<file path="config.mk">
export PLATFORM = ihp-sg13g2
export DESIGN_NAME = alu_result_buffer_flat
export DESIGN_NICKNAME = d
export VERILOG_FILES = /design/src/rtl/alu_result_buffer_if.sv /design/src/rtl/alu_result_buffer.sv /design/src/flat_wrapper.sv
export SDC_FILE = /design/constraint.sdc
export NUM_CORES = 1
export LEC_CHECK = 0
export BUFFER_PORTS_ARGS = -buffer_cell sg13g2_buf_4
export CORE_UTILIZATION = 60
export DETAILED_ROUTE_END_ITERATION = 12
export GPL_ROUTABILITY_DRIVEN = 0
export PLACE_DENSITY_LB_ADDON = 0.05
export SLEW_MARGIN = 20
export SYNTH_ARGS = -nofsm -noshare
export SYNTH_HDL_FRONTEND = slang
export SYNTH_SLANG_ARGS = --single-unit
</file>
<file path="constraint.sdc">
create_clock -name clk -period 2.5 [get_ports clk]
set_clock_uncertainty 0.1 [all_clocks]
set_input_delay 0.25 -clock clk [delete_from_list [all_inputs] [get_ports clk]]
set_output_delay 0.25 -clock clk [all_outputs]
set_load 0.05 [all_outputs]
</file>
<file path="src/rtl/alu_result_buffer_if.sv">
// Handshake and status bundle between an ALU result producer, the result buffer and its consumer.
interface alu_result_buffer_if #(
    parameter int unsigned WIDTH = 32,
    parameter int unsigned DEPTH = 2,
    parameter int unsigned OPW   = 3,
    parameter int unsigned CNTW  = 16
);
    localparam int unsigned LVLW = $clog2(DEPTH) + 1;

    logic             in_valid;
    logic             in_ready;
    logic [WIDTH-1:0] in_result;
    logic [OPW-1:0]   in_op;
    logic             out_valid;
    logic             out_ready;
    logic [WIDTH-1:0] out_result;
    logic [OPW-1:0]   out_op;
    logic             out_zero;
    logic             out_neg;
    logic [LVLW-1:0]  level;
    logic [CNTW-1:0]  done_cnt;

    modport master (
        output in_valid, in_result, in_op, out_ready,
        input  in_ready, out_valid, out_result, out_op, out_zero, out_neg, level, done_cnt
    );

    modport slave (
        input  in_valid, in_result, in_op, out_ready,
        output in_ready, out_valid, out_result, out_op, out_zero, out_neg, level, done_cnt
    );
endinterface

</file>
<file path="src/rtl/alu_result_buffer.sv">
// Registered FIFO stage behind the combinational ALU logic units: stores result, op tag and
// zero/negative flags, presents the head over valid/ready and counts popped results.
module alu_result_buffer #(
    parameter int unsigned WIDTH = 32,
    parameter int unsigned DEPTH = 2,
    parameter int unsigned OPW   = 3,
    parameter int unsigned CNTW  = 16
) (
    input  logic                 clk,
    input  logic                 rst_n,
    alu_result_buffer_if.slave   bus
);
    localparam int unsigned PTRW = $clog2(DEPTH);
    localparam int unsigned LVLW = PTRW + 1;

    typedef enum logic [1:0] {
        ST_EMPTY,
        ST_PARTIAL,
        ST_FULL
    } state_e;

    state_e           state_q, state_d;
    logic [PTRW-1:0]  wr_ptr_q, wr_ptr_d;
    logic [PTRW-1:0]  rd_ptr_q, rd_ptr_d;
    logic [LVLW-1:0]  level_q, level_d;
    logic [CNTW-1:0]  cnt_q, cnt_d;
    logic             in_ready_q, in_ready_d;
    logic             out_valid_q, out_valid_d;

    logic [WIDTH-1:0] mem_res_q  [DEPTH];
    logic [WIDTH-1:0] mem_res_d  [DEPTH];
    logic [OPW-1:0]   mem_op_q   [DEPTH];
    logic [OPW-1:0]   mem_op_d   [DEPTH];
    logic             mem_zero_q [DEPTH];
    logic             mem_zero_d [DEPTH];
    logic             mem_neg_q  [DEPTH];
    logic             mem_neg_d  [DEPTH];

    logic [WIDTH-1:0] head_res_q, head_res_d;
    logic [OPW-1:0]   head_op_q, head_op_d;
    logic             head_zero_q, head_zero_d;
    logic             head_neg_q, head_neg_d;

    logic push;
    logic pop;

    // Handshakes use only registered ready/valid, so out_ready never reaches in_ready.
    assign push = bus.in_valid && in_ready_q;
    assign pop  = out_valid_q && bus.out_ready;

    // Occupancy FSM, pointers, storage and next head entry.
    always_comb begin
        state_d     = state_q;
        level_d     = level_q;
        wr_ptr_d    = wr_ptr_q;
        rd_ptr_d    = rd_ptr_q;
        cnt_d       = cnt_q;
        mem_res_d   = mem_res_q;
        mem_op_d    = mem_op_q;
        mem_zero_d  = mem_zero_q;
        mem_neg_d   = mem_neg_q;

        case (state_q)
            ST_EMPTY: begin
                if (push) begin
                    level_d = LVLW'(1);
                    state_d = ST_PARTIAL;
                end
            end
            ST_PARTIAL: begin
                if (push && !pop) begin
                    level_d = level_q + LVLW'(1);
                    if (level_d == LVLW'(DEPTH)) state_d = ST_FULL;
                end else if (pop && !push) begin
                    level_d = level_q - LVLW'(1);
                    if (level_d == LVLW'(0)) state_d = ST_EMPTY;
                end
            end
            ST_FULL: begin
                if (pop) begin
                    level_d = level_q - LVLW'(1);
                    state_d = ST_PARTIAL;
                end
            end
            default: begin
                state_d = ST_EMPTY;
                level_d = LVLW'(0);
            end
        endcase

        if (push) begin
            mem_res_d[wr_ptr_q]  = bus.in_result;
            mem_op_d[wr_ptr_q]   = bus.in_op;
            mem_zero_d[wr_ptr_q] = ~|bus.in_result;
            mem_neg_d[wr_ptr_q]  = bus.in_result[WIDTH-1];
            wr_ptr_d             = wr_ptr_q + PTRW'(1);
        end
        if (pop) begin
            rd_ptr_d = rd_ptr_q + PTRW'(1);
            cnt_d    = cnt_q + CNTW'(1);
        end

        in_ready_d  = (state_d != ST_FULL);
        out_valid_d = (state_d != ST_EMPTY);
        head_res_d  = mem_res_d[rd_ptr_d];
        head_op_d   = mem_op_d[rd_ptr_d];
        head_zero_d = mem_zero_d[rd_ptr_d];
        head_neg_d  = mem_neg_d[rd_ptr_d];
    end

    // Reset clears storage too, so the head reads as a zero result.
    always_ff @(posedge clk or negedge rst_n) begin
        if (!rst_n) begin
            state_q     <= ST_EMPTY;
            level_q     <= '0;
            wr_ptr_q    <= '0;
            rd_ptr_q    <= '0;
            cnt_q       <= '0;
            in_ready_q  <= 1'b1;
            out_valid_q <= 1'b0;
            head_res_q  <= '0;
            head_op_q   <= '0;
            head_zero_q <= 1'b1;
            head_neg_q  <= 1'b0;
            for (int i = 0; i < int'(DEPTH); i++) begin
                mem_res_q[i]  <= '0;
                mem_op_q[i]   <= '0;
                mem_zero_q[i] <= 1'b1;
                mem_neg_q[i]  <= 1'b0;
            end
        end else begin
            state_q     <= state_d;
            level_q     <= level_d;
            wr_ptr_q    <= wr_ptr_d;
            rd_ptr_q    <= rd_ptr_d;
            cnt_q       <= cnt_d;
            in_ready_q  <= in_ready_d;
            out_valid_q <= out_valid_d;
            head_res_q  <= head_res_d;
            head_op_q   <= head_op_d;
            head_zero_q <= head_zero_d;
            head_neg_q  <= head_neg_d;
            mem_res_q   <= mem_res_d;
            mem_op_q    <= mem_op_d;
            mem_zero_q  <= mem_zero_d;
            mem_neg_q   <= mem_neg_d;
        end
    end

    assign bus.in_ready   = in_ready_q;
    assign bus.out_valid  = out_valid_q;
    assign bus.out_result = head_res_q;
    assign bus.out_op     = head_op_q;
    assign bus.out_zero   = head_zero_q;
    assign bus.out_neg    = head_neg_q;
    assign bus.level      = level_q;
    assign bus.done_cnt   = cnt_q;
endmodule

</file>
<file path="src/flat_wrapper.sv">
// flat-port wrapper written by rule: the top's interface ports become plain ports
module alu_result_buffer_flat 
#(
    parameter int unsigned WIDTH = 32,
    parameter int unsigned DEPTH = 2,
    parameter int unsigned OPW   = 3,
    parameter int unsigned CNTW  = 16
)
  (clk, rst_n, bus_in_valid, bus_in_result, bus_in_op, bus_out_ready, bus_in_ready, bus_out_valid, bus_out_result, bus_out_op, bus_out_zero, bus_out_neg, bus_level, bus_done_cnt);
  alu_result_buffer_if #(.WIDTH(WIDTH), .DEPTH(DEPTH), .OPW(OPW), .CNTW(CNTW)) bus_i ();
  input  logic clk;
  input  logic rst_n;
  input wire logic [$bits(bus_i.in_valid)-1:0] bus_in_valid;
  input wire logic [$bits(bus_i.in_result)-1:0] bus_in_result;
  input wire logic [$bits(bus_i.in_op)-1:0] bus_in_op;
  input wire logic [$bits(bus_i.out_ready)-1:0] bus_out_ready;
  output wire logic [$bits(bus_i.in_ready)-1:0] bus_in_ready;
  output wire logic [$bits(bus_i.out_valid)-1:0] bus_out_valid;
  output wire logic [$bits(bus_i.out_result)-1:0] bus_out_result;
  output wire logic [$bits(bus_i.out_op)-1:0] bus_out_op;
  output wire logic [$bits(bus_i.out_zero)-1:0] bus_out_zero;
  output wire logic [$bits(bus_i.out_neg)-1:0] bus_out_neg;
  output wire logic [$bits(bus_i.level)-1:0] bus_level;
  output wire logic [$bits(bus_i.done_cnt)-1:0] bus_done_cnt;
  assign bus_i.in_valid = bus_in_valid;
  assign bus_i.in_result = bus_in_result;
  assign bus_i.in_op = bus_in_op;
  assign bus_i.out_ready = bus_out_ready;
  assign bus_in_ready = bus_i.in_ready;
  assign bus_out_valid = bus_i.out_valid;
  assign bus_out_result = bus_i.out_result;
  assign bus_out_op = bus_i.out_op;
  assign bus_out_zero = bus_i.out_zero;
  assign bus_out_neg = bus_i.out_neg;
  assign bus_level = bus_i.level;
  assign bus_done_cnt = bus_i.done_cnt;
  alu_result_buffer #(.WIDTH(WIDTH), .DEPTH(DEPTH), .OPW(OPW), .CNTW(CNTW)) u_core (.clk(clk), .rst_n(rst_n), .bus(bus_i));
endmodule
</file>
# Word level (Yosys, flattened, before mapping)
# Index checks and enable logic that the tools add are counted.
# word_totals
mem_count	0
elab_cells	88
latch_bits	0
inputBits	39
reg_bits	135
rom_bits	0
mem_bits_rw	0
# classes
add_sub_neg	5
reduce_logical	13
magnitude_cmp	3
div_mod_pow	0
muxes	39
bitwise_logic	2
multipliers	0
eq_ne	7
n_shift	0
# ops
cell	n
32-bit 2-to-1 mux	4
64-bit bitwise mux	1
64-bit 2-to-1 mux	1
32-bit demux with 1-bit select	1
32-bit OR reduction	1
2-bit 2-to-1 mux	12
16-bit by 1-bit adder with 16-bit output, second input constant	1
3-bit 2-to-1 mux	4
2-bit one-hot mux with 3 select lines	2
1-bit 2-to-1 mux	8
6-bit bitwise mux	1
6-bit 2-to-1 mux	1
1-bit logical AND	5
2-bit bitwise mux	2
2-bit == test, second input constant	2
2-bit greater-or-equal comparator, second input constant	2
2-bit zero test	2
2-bit by 1-bit inequality test with 1-bit output, second input constant	2
1-bit inverter with 2-bit output	2
3-bit demux with 1-bit select	1
1-bit zero test	3
3-bit by 1-bit inequality test with 1-bit output, second input constant	1
3-bit AND reduction	1
1-bit adder, second input constant	2
other kinds (7)	7

# Longest topological paths before layout
# Gate-level depths: netlist of the first run.
# logic_depth
depth_word	10
ltp_mapped	7
ltp_nobuf	4

# Worst setup path after synthesis of the first run
# Ideal clock, no wire load.
# synth_path
path_type	flip-flop to flip-flop
start	register u_core.cnt_q[0] (netlist: u_core.bus.done_cnt[0])
end	register u_core.cnt_q[10] (netlist: u_core.bus.done_cnt[10])
synth_period_minus_slack_ns	1.446
path_slack_ns	1.054
arrival_ns	1.216
stages_incl_launch_ff	5
t_required_ns	2.270
setup_time_ns	0.130
cell_sequence	dfrbpq_1 > nand4_1 > nor4_2 > nand4_1 > xnor2_1
# synth_between
elab_chain_len	1
# synth_rtl
item	line	source
start, declared	alu_result_buffer.sv:26	logic [CNTW-1:0] cnt_q, cnt_d;
start signal, assigned	alu_result_buffer.sv:136	cnt_q <= cnt_d;
16-bit by 1-bit adder with 16-bit output	alu_result_buffer.sv:100	cnt_d = cnt_q + CNTW'(1);
# No other way between the ends.
# A chain may end at the register's enable or synchronous reset.

==> flow_metrics.env, run 1 <==
export IMPL_insertion_delay_ps=420
export IMPL_power_density_nw_per_um2=690
export IMPL_ys_flop_type="dfrbpq_1"
export IMPL_antenna_left=0
export IMPL_syn_to_final_growth_pct=30.6
export IMPL_metal2_usage=0.240
export IMPL_reg2reg_to="u_core.bus.out_result[2]$_DFF_PN0_"
export IMPL_wl_um=17300
export IMPL_grt_overflow=0
export IMPL_worst_setup_path_type="in2reg"
export IMPL_num_vias=3518
export IMPL_die_height_um=163
export IMPL_grt_max_degree=17
export IMPL_cts_buffers=49
export IMPL_hpwl_um=12100
export IMPL_path_clk_slew_ps=40
export IMPL_synth_common_cells="dfrbpq_1, mux2_1, xnor2_1, nand4_1, nor4_1"
export IMPL_slew_viol_final=0
export IMPL_postSynthAreaPerCell_um2=27.3
export IMPL_r2r_start="u_core.bus.out_valid$_DFF_PN0_"
export IMPL_drc=0
export IMPL_p_leak_nw=317
export IMPL_wl_metal4_um=113
export IMPL_drv_cap=0
export IMPL_grt_pass1_wl_um=27500
export IMPL_core_um2=15900
export IMPL_rows=33
export IMPL_grt_usage=0.0913
export IMPL_cts_resized=0
export IMPL_postSynthCellCount=361
export IMPL_cp_required_ps=2700
export IMPL_via_per_inst=6.08
export IMPL_grt_pass1_vias=3881
export IMPL_antenna_found_initial=0
export IMPL_io_buffers=95
export IMPL_synthTopCellsByArea="dfrbpq_1, mux2_1, xnor2_1, nand4_1, nor4_1"
export IMPL_seq_area_frac_synth=0.670
export IMPL_period_needed_ps=1650
export IMPL_slowest_stage="dlygate4sd3_1"
export IMPL_cp_max_fo=8
export IMPL_period_share=0.661
export IMPL_num_tap_cells=0
export IMPL_violations="fanout limit"
export IMPL_ir_drop_v=0.0125
export IMPL_grtUsagemetal4=0
export IMPL_finalInstanceArea_um2=12900
export IMPL_worst_slew_pin_slew_ps=412
export IMPL_ys_ff_latch=135
export IMPL_yosysTopAreaCell="dfrbpq_1"
export IMPL_metal3_usage=0.137
export IMPL_drt_pass1_iterations=4
export IMPL_fin_nets=613
export IMPL_yosys_area_top_type_share=0.670
export IMPL_worstSetupStartpointType="primary input"
export IMPL_ios=96
export IMPL_reg2reg_depth=6
export IMPL_cpPeakStageDelay_ps=360
export IMPL_netlist_area_um2=9870
export IMPL_status="complete, but fails checks"
export IMPL_synth_distinct_cells=29
export IMPL_maxSlewHeadroom=0.836
export IMPL_fp_dieW_um=163
export IMPL_metal3WireLength_um=7400
export IMPL_endpoint_kind="flip-flop"
export IMPL_cts_tree="done"
export IMPL_initial_core_util=0.620
export IMPL_cp_cell_sequence="dlygate4sd3_1, buf_4, nor2b_1, nand2b_1, buf_1, buf_1, mux2_1, mux2_1"
export IMPL_wire_per_inst_um=29.9
export IMPL_root_buffer="buf_4"
export IMPL_fp_dieArea_um2=26700
export IMPL_drv_fanout=1
export IMPL_drtIter0Drc=143
export IMPL_rsz0062_at_grt="false"
export IMPL_cts_max_level=5
export IMPL_diodes=0
export IMPL_cts_sinks=135
export IMPL_synth_nets=400
export IMPL_ys_warn_count=1
export IMPL_top_usage_layer="Metal2"
export IMPL_fill_cells=519
export IMPL_setup_ws_ps=847
export IMPL_finalSetupViolCount=0
export IMPL_layout_drive_gt1_share=0.254
export IMPL_yosysMostFrequentCell="dfrbpq_1"
export IMPL_placed_cell_area_um2=11400
export IMPL_finalHoldViolCount=0
export IMPL_clk_path_buf_depth=3
export IMPL_rrSetupSlack_ps=890
export IMPL_cp_arrival_ps=1850
export IMPL_fmax_ghz=0.605
export IMPL_wl_metal2_um=9770
export IMPL_post_place_ws_ps=808
export IMPL_fin_setup_tns_ps=0
export IMPL_hold_path_class="in2async"
-- worst max-delay path, delay by kind of cell --
| kind | cells | cell delay, ps |
|---|---|---|
| AND/OR/NAND/NOR | 2 | 390 |
| multiplexers | 2 | 300 |
| buffers and inverters | 4 | 920 |
-- sequential cells by signal, indices dropped and copies added (netlist names), 2 cells and up --
signal                 flops
u_core.state_q             2
u_core.bus.done_cnt       16
u_core.mem_zero_q          2
u_core.mem_res_q          64
u_core.bus.out_result     32
u_core.mem_op_q            6
u_core.bus.level           2
u_core.mem_neg_q           2
u_core.bus.out_op          3
-- worst max path at each step --
stage | start | end | slack (ps)
4_1_cts | bus_out_ready | u_core.bus.out_result[2]$_DFF_PN0_ | 860
5_1_grt | u_core.bus.out_valid$_DFF_PN0_ | u_core.bus.out_result[2]$_DFF_PN0_ | 740
3_5_place_dp | bus_in_valid | u_core.bus.out_result[16]$_DFF_PN0_ | 810
3_3_place_gp | bus_out_ready | u_core.bus.out_op[1]$_DFF_PN0_ | 880
6_report | bus_in_valid | u_core.bus.out_result[16]$_DFF_PN0_ | 850
2_1_floorplan | u_core.bus.done_cnt[0]$_DFFE_PN0P_ | u_core.bus.done_cnt[10]$_DFFE_PN0P_ | 1050
-- final cells by class --
class | instances | area, µm² | share of cell area
Clock buffer | 49 | 856 | 0.0665
Multi-Input combinational cell | 202 | 3010 | 0.234
Timing Repair Buffer | 177 | 2310 | 0.179
Clock inverter | 7 | 38.1 | 0.00296
Sequential cell | 135 | 6610 | 0.513
Inverter | 9 | 54.4 | 0.00422
-- layer usage --
| metal | part of all wire | vias to the layer above |
|---|---|---|
| Metal1 | - | 1835 |
| Metal4 | 0.0065 | 0 |
| Metal5 | 0 | - |
| Metal3 | 0.43 | 28 |
| Metal2 | 0.57 | 1655 |
-- cells in the final DEF (no fill, tap or decap), types with 2 or more instances in the layout --
| cell | Yosys | routed |
|---|---|---|
| buf_8 | 4 | 16 |
| mux2_1 | 110 | 110 |
| nor4_1 | 10 | 10 |
| nand3_1 | 5 | 5 |
| and2_1 | 3 | 3 |
| nand3b_1 | 2 | 2 |
| a221oi_1 | 3 | 3 |
| dlygate4sd3_1 | 0 | 37 |
| nand2b_1 | 4 | 4 |
| nand4_1 | 10 | 10 |
| nand2_1 | 9 | 9 |
| o21ai_1 | 8 | 8 |
| a21o_1 | 2 | 2 |
| buf_4 | 1 | 128 |
| a21oi_1 | 3 | 3 |
| xor2_1 | 2 | 2 |
| dfrbpq_1 | 135 | 135 |
| nor2_1 | 5 | 5 |
| buf_1 | 6 | 44 |
| xnor2_1 | 19 | 19 |
| inv_1 | 8 | 15 |
-- power breakdown --
group          internal, mW  switching, mW  total (mW)
Clock                 0.957          0.606        1.56
Sequential             4.34          0.254        4.59
Combinational          1.35           1.39        2.74
-- logic make-up (layout without fill, tap and decap cells) --
family,after synthesis,after routing,share of synthesized area
flip-flops,135,135,0.670
AND/OR/NAND/NOR,55,55,0.0551
buffers and inverters,24,242,0.0246
XOR/XNOR,21,21,0.0309
multiplexers,110,110,0.202
AO/OA/AOI/OAI,16,16,0.0171
-- stage by stage --
stage / cells / util / hold slack (ps) / total power, mW
global placement: 486 / 0.715 / 173 / 7.27
floorplan: 361 / - / 164 / 6.53
finish: 579 / 0.809 / 81.5 / 8.90
global route: 579 / 0.809 / 73.0 / 9.26
CTS: 579 / 0.809 / 73.0 / 8.93
detailed placement: 486 / 0.715 / 183 / 7.33
-- timing repair --
| item | CTS | global route |
|---|---|---|
| setup buffers | 0 | 0 |
| hold endpoints to repair | 75 | 0 |
| hold buffers | 37 | 0 |
Power figures use the tool's default switching activity.
==> inputs of run 2 (changes only) <==
--- a/config.mk
+++ b/config.mk
@@ -5,8 +5,9 @@
 export SDC_FILE = /design/constraint.sdc
 export NUM_CORES = 1
 export LEC_CHECK = 0
+export ABC_AREA = 1
 export BUFFER_PORTS_ARGS = -buffer_cell sg13g2_buf_4
-export CORE_UTILIZATION = 60
+export CORE_UTILIZATION = 50
 export DETAILED_ROUTE_END_ITERATION = 12
 export GPL_ROUTABILITY_DRIVEN = 0
 export PLACE_DENSITY_LB_ADDON = 0.05
==> constraint.sdc (replaced) <==
create_clock -name clk -period 1.5 [get_ports clk]
set_clock_uncertainty 0.1 [all_clocks]
set_input_delay 0.15 -clock clk [delete_from_list [all_inputs] [get_ports clk]]
set_output_delay 0.15 -clock clk [all_outputs]
set_load 0.05 [all_outputs]
==> flow_metrics.env, run 2 <==
export IMPL_worst_slew_pin_slew_ps=233
export IMPL_path_clk_slew_ps=30
export IMPL_synth_compound_area_frac=0.123
export IMPL_grt_max_degree=17
export IMPL_drtIter0Drc=210
export IMPL_clk_path_buf_depth=3
export IMPL_multiInputGateArea_um2=2730
export IMPL_synth_distinct_cells=22
export IMPL_drv_cap=0
export IMPL_worst_setup_path_type="reg2reg"
export IMPL_status="complete, but fails checks"
export IMPL_synth_comb_area_leader="simple AND/OR/NAND/NOR gates"
export IMPL_fin_nets=823
export IMPL_diodes=0
export IMPL_final_util=0.708
export IMPL_cp_startpoint="u_core.bus.out_valid$_DFF_PN0_"
export IMPL_postSynthAreaPerCell_um2=18.2
export IMPL_p_comb_frac=0.264
export IMPL_antenna_found_initial=0
export IMPL_fp_dieW_um=176
export IMPL_wire_per_inst_um=23.2
export IMPL_finalSetupViolCount=0
export IMPL_ir_drop_v=0.0142
export IMPL_reg2reg_to="u_core.bus.done_cnt[13]$_DFFE_PN0P_"
export IMPL_cts_tree="done"
export IMPL_num_vias=4310
export IMPL_most_common_layout_cells="dfrbpq_1, nor2_1, inv_1"
export IMPL_io_buffers=95
export IMPL_slowest_stage="dfrbpq_2"
export IMPL_p_sw_frac=0.264
export IMPL_violations="fanout limit"
export IMPL_fp_dieArea_um2=31100
export IMPL_ios=96
export IMPL_period_needed_ps=1420
export IMPL_post_place_ws_ps=44.5
export IMPL_ys_warn_count=1
export IMPL_cp_cell_sequence="nand2_2, nor2_2, nand3_1, nor3_2, nand4_1, nor3_2, nand3_1, nor2b_2"
export IMPL_via_per_inst=5.46
export IMPL_fill_cells=865
export IMPL_cp_required_ps=1650
export IMPL_cts_sinks=135
export IMPL_regArea_um2=6620
export IMPL_layout_commonest_cell="dfrbpq_1"
export IMPL_p_int_mw=11.8
export IMPL_hold_slack_ps=20.4
export IMPL_place_inst=695
export IMPL_drv_fanout=1
export IMPL_p_leak_nw=489
export IMPL_antenna_left=0
export IMPL_cts_max_level=5
export IMPL_worstSetupStartpointType="flip-flop"
export IMPL_insertion_delay_ps=370
export IMPL_final_cells=790
export IMPL_maxSlewHeadroom=0.907
export IMPL_rrSetupSlack_ps=80
export IMPL_fmax_ghz=0.702
export IMPL_layout_drive_gt1_share=0.219
export IMPL_wl_um=18400
export IMPL_die_height_um=176
export IMPL_cp_num_buf_inv=0
export IMPL_cp_max_fo=4
export IMPL_initial_core_util=0.507
export IMPL_finalHoldViolCount=0
export IMPL_cts_buffers=49
export IMPL_slew_viol_final=0
export IMPL_top_register="u_core.mem_res_q"
export IMPL_muxShareOfSynthArea=0.00181
export IMPL_p_clk_frac=0.278
export IMPL_postSynthCellCount=551
export IMPL_num_tap_cells=0
export IMPL_synth_common_cells="dfrbpq_1, nor2_1, inv_1, a21oi_1, a21o_1"
export IMPL_grt_pass1_vias=4653
export IMPL_pwr_share_seq=0.458
export IMPL_netlist_area_um2=10000
export IMPL_cp_endpoint="u_core.bus.done_cnt[13]$_DFFE_PN0P_"
export IMPL_largest_reg_flops=64
export IMPL_power_mw=16.1
export IMPL_hpwl_um=13000
export IMPL_ys_ff_latch=135
export IMPL_grt_overflow=0
export IMPL_hold_path_class="in2async"
export IMPL_synth_simple_area_share=0.126
export IMPL_setup_ws_ps=75.4
export IMPL_power_density_nw_per_um2=1150
export IMPL_rows=37
export IMPL_synthXorXnorAreaFrac=0.0189
export IMPL_path_depth=8
export IMPL_synthTopCellsByArea="dfrbpq_1, nor2_1, a21oi_1, inv_1, a21o_1"
export IMPL_r2r_start="u_core.bus.out_valid$_DFF_PN0_"
export IMPL_cp_arrival_ps=1580
export IMPL_period_share=0.950
export IMPL_rsz0062_at_grt="true"
export IMPL_reg2reg_depth=8
export IMPL_yosys_area_top_type_share=0.661
export IMPL_drc=0
export IMPL_ys_flop_type="dfrbpq_1"
export IMPL_grt_pass1_wl_um=29700
export IMPL_grt_usage=0.0830
export IMPL_cpLargestDelayFamily="simple AND/OR/NAND/NOR gates"
export IMPL_syn_to_final_growth_pct=39.6
export IMPL_synth_nets=590
export IMPL_yosysTopAreaCell="dfrbpq_1"
export IMPL_drt_pass1_iterations=4
export IMPL_core_um2=19700
export IMPL_endpoint_kind="flip-flop"
export IMPL_cpPeakStageDelay_ps=180
export IMPL_switchingPower_mw=4.24
export IMPL_yosysMostFrequentCell="dfrbpq_1"
export IMPL_root_buffer="buf_8"
export IMPL_seq_area_frac_synth=0.661
-- run 2: changes by cell type in the layout (fill, tap and decap cells not counted), sizes merged, moves of 5 or more --
| cell | delta |
|---|---|
| a21oi | +77 |
| xnor2 | -11 |
| a21o | +32 |
| nand4 | -5 |
| inv | +88 |
| mux2 | -109 |
| buf | +30 |
| nor2 | +116 |
-- run 2: layer usage --
| layer | global-route usage | wire [µm] | vias up |
|---|---|---|---|
| Metal5 | 0 | 0 | - |
| Metal4 | 0 | 278 | 0 |
| Metal3 | 0.127 | 7820 | 60 |
| Metal2 | 0.214 | 10300 | 1925 |
| Metal1 | - | - | 2325 |
-- run 2: kinds of logic (layout without fill, tap and decap cells) --
family          Yosys count  count (layout)
compound gates          121             121
simple gates            161             161
flops                   135             135
buf+inv                 120             359
xor+xnor                 13              13
mux                       1               1
-- run 2: how the worst min path moves through the flow --
stage / start / endpoint / slack (ps) / cells past startpoint
floorplan: rst_n / u_core.bus.done_cnt[10]$_DFFE_PN0P_ / 150 / 0
global placement: u_core.bus.done_cnt[15]$_DFFE_PN0P_ / u_core.bus.done_cnt[15]$_DFFE_PN0P_ / 180 / 1
detailed placement: u_core.bus.done_cnt[9]$_DFFE_PN0P_ / u_core.bus.done_cnt[9]$_DFFE_PN0P_ / 180 / 1
CTS: rst_n / u_core.mem_res_q[41]$_DFF_PN0_ / 2 / 2
global route: rst_n / u_core.mem_res_q[41]$_DFF_PN0_ / 6 / 2
finish: rst_n / u_core.mem_res_q[41]$_DFF_PN0_ / 20 / 2
-- run 2: worst register-to-register path: cells and delay by family, from the launching register on --
family           cells  stage delay, ps
AND/OR/NAND/NOR      8            1030
flip-flops           1             180
-- run 2: repair_timing --
action / CTS / global route
gates resized for setup: 0 / 5
setup buffers: 0 / 4
endpoints found under the setup margin: 0 / 6
endpoints found under the hold margin: 107 / 0
hold buffers: 36 / 0
-- run 2: layout make-up --
type | instances | share of cell area
clock buffers | 50 | 0.108
clock inverters | 7 | 0.00273
inverters | 97 | 0.0378
multi-input cells | 296 | 0.195
flip-flops and latches | 135 | 0.474
repair buffers | 205 | 0.182
-- run 2: power by group through the flow --
stage | clock network [mW] | logic (mW) | registers (mW)
after floorplan | 0 | 1.76 | 8.22
after global placement | 0 | 4.10 | 7.36
after detailed placement | 0 | 4.16 | 7.39
after CTS | 4.51 | 4.27 | 7.37
after global routing | 4.69 | 4.68 | 7.45
final | 4.47 | 4.24 | 7.35
-- run 2: stage by stage --
step	setup TNS, ps	area, µm²
final	0	14000
after global routing	-4.85	14000
after CTS	0	13900
after detailed placement	0	11800
after global placement	0	11800
after floorplan	-183	10000
